$ cat config.mk
export PLATFORM = ihp-sg13g2
export DESIGN_NAME = mem_arbiter
export DESIGN_NICKNAME = d
export VERILOG_FILES = /design/src/rtl/mem_arbiter.sv
export SDC_FILE = /design/constraint.sdc
export NUM_CORES = 1
export LEC_CHECK = 0
export BUFFER_PORTS_ARGS = -buffer_cell sg13g2_buf_2
export CORE_ASPECT_RATIO = 1.25
export CORE_MARGIN = 17
export CORE_UTILIZATION = 45
export CTS_BUF_LIST = sg13g2_buf_16
export DETAILED_ROUTE_END_ITERATION = 8
export GPL_TIMING_DRIVEN = 0
export PLACE_DENSITY_LB_ADDON = 0.2
export SYNTH_ARGS = -nofsm -noshare
export SYNTH_HDL_FRONTEND = slang
export SYNTH_SLANG_ARGS = --single-unit
$ cat constraint.sdc
create_clock -name clk -period 1.3 [get_ports clk]
set_input_delay 0.13 -clock clk [delete_from_list [all_inputs] [get_ports clk]]
set_output_delay 0.13 -clock clk [all_outputs]
set_load 0.05 [all_outputs]
$ cat src/rtl/mem_arbiter.sv
// Arbitrates one single-port memory between instruction fetch (read-only) and data (load/store).
// Latency: request seen in IDLE at cycle R -> mem_en at R+1, done at R+MEM_LAT+2; one access every MEM_LAT+3 cycles.
// Backpressure: requesters hold req until their done pulse; stall lines are req & ~done.
//
// Ports:
//   clk, rst          clock and asynchronous active-low reset
//   if_*              fetch requester: req/addr in, rdata/done/stall out
//   d_*               data requester: req/wr/addr/wdata in, rdata/done/stall out
//   mem_*             memory port: en/wr/addr/wdata out, rdata in (valid MEM_LAT cycles after en)
//   gnt               one-hot owner {data,fetch}, 00 while idle
module mem_arbiter #(
    parameter int AW         = 16,
    parameter int DW         = 16,
    parameter int MEM_LAT    = 1,
    parameter int STARVE_MAX = 3
) (
    input  logic          clk,
    input  logic          rst,
    input  logic          if_req,
    input  logic [AW-1:0] if_addr,
    output logic [DW-1:0] if_rdata,
    output logic          if_done,
    output logic          if_stall,
    input  logic          d_req,
    input  logic          d_wr,
    input  logic [AW-1:0] d_addr,
    input  logic [DW-1:0] d_wdata,
    output logic [DW-1:0] d_rdata,
    output logic          d_done,
    output logic          d_stall,
    output logic          mem_en,
    output logic          mem_wr,
    output logic [AW-1:0] mem_addr,
    output logic [DW-1:0] mem_wdata,
    input  logic [DW-1:0] mem_rdata,
    output logic [1:0]    gnt
);

    typedef enum logic [1:0] {
        IDLE  = 2'd0,
        ISSUE = 2'd1,
        WAIT  = 2'd2,
        DONE  = 2'd3
    } state_t;

    localparam logic [2:0] LAT_INIT  = 3'(MEM_LAT);
    localparam logic [2:0] SMAX      = 3'(STARVE_MAX);
    localparam logic [1:0] GNT_FETCH = 2'b01;
    localparam logic [1:0] GNT_DATA  = 2'b10;

    state_t        state_q, state_d;
    logic [2:0]    lat_q, lat_d;
    logic [2:0]    starve_q, starve_d;
    logic          wr_q, wr_d;          // latched access type, survives past ISSUE
    logic          mem_en_q, mem_en_d;
    logic          mem_wr_q, mem_wr_d;
    logic [AW-1:0] mem_addr_q, mem_addr_d;
    logic [DW-1:0] mem_wdata_q, mem_wdata_d;
    logic [1:0]    gnt_q, gnt_d;
    logic          if_done_q, if_done_d;
    logic          d_done_q, d_done_d;
    logic [DW-1:0] if_rdata_q, if_rdata_d;
    logic [DW-1:0] d_rdata_q, d_rdata_d;
    logic          pick_fetch;

    always_ff @(posedge clk or negedge rst) begin
        if (!rst) begin
            state_q     <= IDLE;
            lat_q       <= '0;
            starve_q    <= '0;
            wr_q        <= 1'b0;
            mem_en_q    <= 1'b0;
            mem_wr_q    <= 1'b0;
            mem_addr_q  <= '0;
            mem_wdata_q <= '0;
            gnt_q       <= '0;
            if_done_q   <= 1'b0;
            d_done_q    <= 1'b0;
            if_rdata_q  <= '0;
            d_rdata_q   <= '0;
        end else begin
            state_q     <= state_d;
            lat_q       <= lat_d;
            starve_q    <= starve_d;
            wr_q        <= wr_d;
            mem_en_q    <= mem_en_d;
            mem_wr_q    <= mem_wr_d;
            mem_addr_q  <= mem_addr_d;
            mem_wdata_q <= mem_wdata_d;
            gnt_q       <= gnt_d;
            if_done_q   <= if_done_d;
            d_done_q    <= d_done_d;
            if_rdata_q  <= if_rdata_d;
            d_rdata_q   <= d_rdata_d;
        end
    end

    always_comb begin
        state_d     = state_q;
        lat_d       = lat_q;
        starve_d    = starve_q;
        wr_d        = wr_q;
        mem_en_d    = 1'b0;
        mem_wr_d    = 1'b0;
        mem_addr_d  = mem_addr_q;
        mem_wdata_d = mem_wdata_q;
        gnt_d       = gnt_q;
        if_done_d   = 1'b0;
        d_done_d    = 1'b0;
        if_rdata_d  = if_rdata_q;
        d_rdata_d   = d_rdata_q;
        // Data has priority unless fetch has waited through STARVE_MAX data grants.
        pick_fetch  = if_req && (!d_req || (starve_q == SMAX));

        unique case (state_q)
            IDLE: begin
                if (if_req || d_req) begin
                    state_d  = ISSUE;
                    mem_en_d = 1'b1;
                    if (pick_fetch) begin
                        gnt_d       = GNT_FETCH;
                        wr_d        = 1'b0;
                        mem_addr_d  = if_addr;
                        mem_wdata_d = '0;
                        starve_d    = '0;
                    end else begin
                        gnt_d       = GNT_DATA;
                        wr_d        = d_wr;
                        mem_wr_d    = d_wr;
                        mem_addr_d  = d_addr;
                        mem_wdata_d = d_wdata;
                        // Only data grants that overtake a waiting fetch count toward starvation.
                        if (!if_req) begin
                            starve_d = '0;
                        end else if (starve_q != SMAX) begin
                            starve_d = starve_q + 3'd1;
                        end
                    end
                end
            end
            ISSUE: begin
                lat_d   = LAT_INIT;
                state_d = WAIT;
            end
            WAIT: begin
                lat_d = lat_q - 3'd1;
                // lat_q==1 is exactly MEM_LAT cycles after the ISSUE strobe.
                if (lat_q == 3'd1) begin
                    state_d   = DONE;
                    if_done_d = gnt_q[0];
                    d_done_d  = gnt_q[1];
                    if (!wr_q) begin
                        if (gnt_q[1]) begin
                            d_rdata_d = mem_rdata;
                        end else begin
                            if_rdata_d = mem_rdata;
                        end
                    end
                end
            end
            DONE: begin
                gnt_d   = '0;
                state_d = IDLE;
            end
            default: begin
                state_d = IDLE;
            end
        endcase
    end

    assign mem_en    = mem_en_q;
    assign mem_wr    = mem_wr_q;
    assign mem_addr  = mem_addr_q;
    assign mem_wdata = mem_wdata_q;
    assign gnt       = gnt_q;
    assign if_done   = if_done_q;
    assign d_done    = d_done_q;
    assign if_rdata  = if_rdata_q;
    assign d_rdata   = d_rdata_q;
    assign if_stall  = if_req & ~if_done_q;
    assign d_stall   = d_req & ~d_done_q;

endmodule
==> results_dict.tcl, run 1 <==
set metrics [dict create \
    hold_depth 3 \
    die_w_microns 139 \
    remaining_drc_errors 0 \
    cts_tree "built" \
    yosysMostFrequentCell "dfrbpq_1" \
    routedWlPerCell_microns 28.7 \
    endpoint_kind "register" \
    yosys_most_used_dff "dfrbpq_1" \
    drive_gt1_share_pct 41.2 \
    drv_cap 0 \
    drv_fanout 1 \
    hold_class "input pin to register" \
    mappedNetlistNets 368 \
    dr.first_iter.drc_count 113 \
    arrival_ps 1360 \
    cp.required_ps 1390 \
    grt_use_metal3_pct 13.1 \
    outcome "finished with violations" \
    synth_cell_type_count 29 \
    ioPinCount 141 \
    insertion_delay_ps 210 \
    finalHoldViolations 0 \
    crit_slowest_cell "dfrbpq_2" \
    syn_area_per_cell_sq_um 20.9 \
    cts_sinks 79 \
    holdBufCountCts 0 \
    p_per_area_nw_per_um2 1400 \
    detail_route.vias_per_cell 5.68 \
    critPathMaxStageDelay_ps 220 \
    antenna_found_initial 0 \
    ys_top_cells_by_count "79 x dfrbpq_1, 54 x o21ai_1, 22 x inv_1, 22 x nand2_1, 21 x nand3_1" \
    finClkSkew_ps 5.51 \
    yosys_warnings 1 \
    cp_num_buf_inv 4 \
    antenna_left 0 \
    taps 0 \
    stdcell_count 495 \
    core_sq_um 13400 \
    setup-violations-final 0 \
    path_cells "buf_16, inv_8, or4_1, buf_8, nor3_2, buf_4, mux2_2" \
    synthTopCellsByArea "dfrbpq_1 62%, o21ai_1 7.9%, mux2_1 5.8%" \
    grt_remaining_overflow 0 \
    worstMarginPinSlew_ps 311 \
    critical_path.top_delay_family "buffers and inverters" \
    grt_pass1_wl_mm 21.3 \
    worst_slew_margin_rel_pct 87.6 \
    dieArea_sq_um 23100 \
    firstDrtPassIters 4 \
    wirelength_mm 14.2 \
    clock.fmax_ghz 0.790 \
    vias 2810 \
    synth_top_area_cell "dfrbpq_1" \
    grt.total_usage_pct 8.30 \
    fin_crit_ps 1270 \
    cts_htree_levels 4 \
    syn2layout_area_growth_pct 40.9 \
    ir_drop_mv 12.9 \
    slew_viol_final 0 \
    design_power_total_mw 12.3 \
    dp.cells 467 \
    fp-row-count 34 \
    grt_start_max_net_pins 17 \
    cts_root_buffer "buf_16" \
    die_y_microns 166 \
    grt_pass1_vias 3009 \
    fin_nets 565 \
    syn_inst 299 \
    leakagePower_nw 368 \
    port_buffers 139 \
    clockBufferDepth 2 \
    ff2ff_path_depth 7 \
    initial_core_util_pct 46.4 \
    cp_max_fo 6 \
    hpwlAfterDp_mm 11.0 \
    seq_area_frac_synth_pct 62.0 \
    grtUsagemetal2_pct 21.0 \
    placed_cell_area_sq_um 7710 \
    violations "max-fanout violations" \
    gp_congestion 0.577 \
    setup_tns_ps 0 \
    design_area_sq_um 8790 \
    path_clk_slew_ps 20 \
    grt_busiest_layer "Metal2" \
    ys_ff_latch 79 \
    rsz0062_at_grt "yes" \
    n_antenna_cell 0 \
    use_metal4_pct 0 \
    nFillCells 661 \
    path_depth 7 \
    critical_path_class "register to register" \
    cts-buffers-inserted 17 \
    worstSetupStartpointType "register" \
    syn_area_sq_um 6240 \
    period_share_pct 97.4 \
    synth_top_area_share_pct 62.0 \
]
[path summary, 6_finish.rpt]
check                                       start                         to  slack [ps]
max                        state_q[1]$_DFFE_PN0P_     d_rdata[5]$_DFFE_PN0P_          30
min                                   d_wdata[11]  mem_wdata[11]$_DFFE_PN0P_          90
max reg2reg                state_q[1]$_DFFE_PN0P_     d_rdata[5]$_DFFE_PN0P_          30
min reg2reg                    gnt[0]$_DFFE_PN0P_          if_done$_DFF_PN0_         280
max in group asynchronous                     rst    if_rdata[4]$_DFFE_PN0P_         320
min in group asynchronous                     rst    mem_addr[8]$_DFFE_PN0P_         230
[where the power goes]
group / total (mW) / switching [mW] / internal, mW
Clock: 2.65 / 0.765 / 1.89
Sequential: 5.18 / 0.373 / 4.81
Combinational: 4.46 / 2.74 / 1.73
Total: 12.3 / 3.88 / 8.42
[final cells by class]
class | instances | area (sq um) | share of cell area [%]
Sequential cell | 79 | 3880 | 44.1
Multi-Input combinational cell | 177 | 2000 | 22.7
Timing Repair Buffer | 182 | 1800 | 20.5
Clock buffer | 17 | 771 | 8.77
Buffer | 16 | 201 | 2.29
Inverter | 23 | 138 | 1.57
Clock inverter | 1 | 5.44 | 0.0619
[routing by layer]
layer	up-vias	wire (microns)
Metal1	1484	-
Metal2	1286	7690
Metal3	37	6400
Metal4	3	126
Metal5	-	7
[through the flow]
stage                     worst slack, ps  utilization [%]  hold slack, ps
after CTS                           0.266             64.6            76.8
final                                34.1             65.4            92.7
after detailed placement             -647             57.3             274
after global placement               -114             55.8             268
after global routing                -35.4             65.4            75.5
after floorplan                      43.2                -             227
[worst min-delay path: cells and delay by family]
kind,cells,cell delay [ps]
AOI/OAI and AO/OA,1,50
buffers and inverters,2,90
[layout by cell type (no fill, tap or decap), drive strengths merged]
master    n
a21oi     3
nor2      7
nand4     1
nand2    22
nor3      4
mux2     33
dfrbpq   79
nor2b     3
nand3    21
xor2      1
inv      24
nand2b    4
nand3b    1
or2       2
and3      1
xnor2     1
or4       1
nor4      1
a21o     17
o21ai    54
buf     215
[sequential cells by signal, summed over array words and instances, names as in the netlist]
signal and cells:
d_rdata 16, if_rdata 16, mem_addr 16, mem_wdata 16, lat_q 3, starve_q 3
gnt 2, state_q 2, d_done 1, if_done 1, mem_en 1, mem_wr 1
wr_q 1
[timing repair]
action / in CTS / in global routing
setup endpoints to repair: 71 / 55
gates resized for setup: 35 / 12
pin swaps: 3 / 5
setup buffers: 8 / 7
[cell families (layout without fill, tap and decap cells)]
logic type | Yosys count | after routing | synth area share, %
xor gates and xnor gates | 2 | 2 | 0.465
buffers and inverters | 43 | 239 | 6.08
muxes | 33 | 33 | 9.98
and+or+nand+nor | 68 | 68 | 9.69
DFF | 79 | 79 | 62.0
AOI/OAI and AO/OA | 74 | 74 | 11.8
No activity file was read; power rests on OpenSTA's default activity.
==> run 2, diff against run 1 <==
- clock period: 1.3 -> 1.16 ns (I/O delays scaled with it)
==> run 2 against run 1 <==
  * Critical path type unchanged
  * Clock power grew 16%
  * Design area grew 3.6%
  * Worst setup slack lost 84 ps
  * The flow finishes with violations (max-fanout violations, negative setup slack)
==> results_dict.tcl, run 2 (synthesis results as in run 1) <==
set metrics [dict create \
    p_clk_share_pct 21.7 \
    cts_htree_levels 4 \
    worstSetupStartpointType "register" \
    hpwlAfterDp_mm 11.1 \
    drv_cap 0 \
    core_sq_um 13400 \
    worstMarginPinSlew_ps 256 \
    n_antenna_cell 0 \
    finClkSkew_ps 7.37 \
    vias 2960 \
    setup-violations-final 22 \
    antenna_found_initial 0 \
    initial_core_util_pct 46.4 \
    fin_nets 576 \
    arrival_ps 1300 \
    path_clk_slew_ps 20 \
    rsz0062_at_grt "yes" \
    drv_fanout 1 \
    detail_route.vias_per_cell 5.69 \
    switchingPower_mw 4.47 \
    die_w_microns 139 \
    firstDrtPassIters 4 \
    p_per_area_nw_per_um2 1560 \
    seqPwrFrac_pct 41.0 \
    fp-row-count 34 \
    finalHoldViolations 0 \
    crit_slowest_cell "or4_1" \
    gp_congestion 0.547 \
    grt_start_max_net_pins 17 \
    ir_drop_mv 16.9 \
    holdWs_ps 77.3 \
    dr.first_iter.drc_count 168 \
    critPathMaxStageDelay_ps 230 \
    final_common_cell "buf_2" \
    clockBufferDepth 2 \
    violations "max-fanout violations, negative setup slack" \
    antenna_left 0 \
    taps 0 \
    die_y_microns 166 \
    grt_pass1_wl_mm 22.5 \
    period_share_pct 104 \
    cts_sinks 79 \
    p_comb_share_pct 37.4 \
    drive_gt1_share_pct 40.8 \
    cts-buffers-inserted 17 \
    holdBufCountCts 0 \
    critical_path_class "register to register" \
    dieArea_sq_um 23100 \
    ioPinCount 141 \
    worst_slew_margin_rel_pct 89.8 \
    p_int_mw 9.71 \
    endpoint_kind "register" \
    wirelength_mm 14.7 \
    dp.cells 467 \
    stdcell_count 520 \
    mostFrequentLayoutCells "145 x buf_2, 75 x dfrbpq_1, 54 x o21ai_1" \
    cp.required_ps 1250 \
    power_switching_share_pct 31.5 \
    remaining_drc_errors 0 \
    clock.fmax_ghz 0.827 \
    port_buffers 139 \
    insertion_delay_ps 210 \
    routedWlPerCell_microns 28.2 \
    hold_class "input pin to register" \
    leakagePower_nw 352 \
    syn2layout_area_growth_pct 46.0 \
    cts_tree "built" \
    nFillCells 641 \
    fin_crit_ps 1210 \
    grt_remaining_overflow 0 \
    cp_max_fo 8 \
    slew_viol_final 0 \
    outcome "finished with violations" \
    grt_pass1_vias 3140 \
    fin_ws_ps -49.6 \
    path_cells "nand2b_1, or4_1, buf_8, nor3_2, buf_8, buf_16, mux2_1" \
    grt.total_usage_pct 8.81 \
    cts_root_buffer "buf_16" \
    critPathMostFrequentCell "buf_8" \
]
-- run 2: changes by cell type in the layout (fill, tap and decap cells not counted), moves of 2 or more --
cell   delta
buf_2     -2
buf_4     -2
buf_1     +6
buf_8     +8
inv_1    +14
-- run 2: critical path, delay by kind of cell, from the launching register on --
| family | cells | cell delay [ps] |
|---|---|---|
| and+or+nand+nor | 3 | 450 |
| muxes | 1 | 160 |
| buffers and inverters | 3 | 300 |
| DFF | 1 | 190 |
-- run 2: metrics by stage --
| step | util (%) | total power, mW | cell area, sq um | setup WS, ps | TNS, ps |
|---|---|---|---|---|---|
| finish | 67.7 | 14.2 | 9110 | -49.6 | -773 |
| global route | 67.7 | 14.7 | 9110 | -96.5 | -2100 |
| CTS | 66.3 | 14.0 | 8920 | -92.1 | -2120 |
| detailed placement | 57.4 | 10.5 | 7720 | -748 | -34050 |
| global placement | 55.9 | 10.4 | 7510 | -223 | -22110 |
| floorplan | - | 9.07 | 6250 | -73.1 | -1290 |
-- run 2: power groups by stage --
| stage | registers (mW) | clock network, mW | logic, mW |
|---|---|---|---|
| CTS | 5.81 | 3.11 | 5.08 |
| detailed placement | 5.83 | 0 | 4.72 |
| global placement | 5.80 | 0 | 4.57 |
| floorplan | 7.51 | 0 | 1.56 |
| global route | 5.92 | 3.23 | 5.60 |
| finish | 5.81 | 3.07 | 5.30 |
-- run 2: path summary, 6_finish.rpt --
| path | startpoint | to | slack [ps] | cells after the start |
|---|---|---|---|---|
| max reg2reg | lat_q[2]$_DFFE_PN0P_ | d_rdata[13]$_DFFE_PN0P_ | -50 | 7 |
| min in group asynchronous | rst | mem_addr[6]$_DFFE_PN0P_ | 230 | 2 |
| min | d_wdata[6] | mem_wdata[6]$_DFFE_PN0P_ | 80 | 3 |
| max in group asynchronous | rst | mem_addr[10]$_DFFE_PN0P_ | 450 | 4 |
| min reg2reg | mem_wdata[1]$_DFFE_PN0P_ | mem_wdata[1]$_DFFE_PN0P_ | 280 | 2 |
| max | lat_q[2]$_DFFE_PN0P_ | d_rdata[13]$_DFFE_PN0P_ | -50 | 7 |
-- run 2: metal layers --
layer   GRT usage [%]  share of wire, %  vias to the layer above  wire (microns)
Metal5              0                 0                        -               0
Metal4              0               2.5                        0             370
Metal3           13.6                45                       66            6580
Metal2           22.7                53                     1375            7720
Metal1              -                 -                     1519               -
-- run 2: area by class of cell --
class                   count  area [sq um]  share of cell area (%)
plain buffers              15           234                    2.57
clock buffers              17           771                    8.47
clock inverters            15          81.6                   0.897
inverters                  23           138                    1.51
multi-input cells         177          2000                    22.0
flip-flops and latches     79          3880                    42.6
repair buffers            194          2000                    22.0
-- run 2: what timing repair did --
| action | in CTS | in global routing |
|---|---|---|
| gates resized for setup | 51 | 16 |
| setup endpoints to repair | 73 | 68 |
| pin swaps | 9 | 9 |
| setup buffers | 17 | 10 |
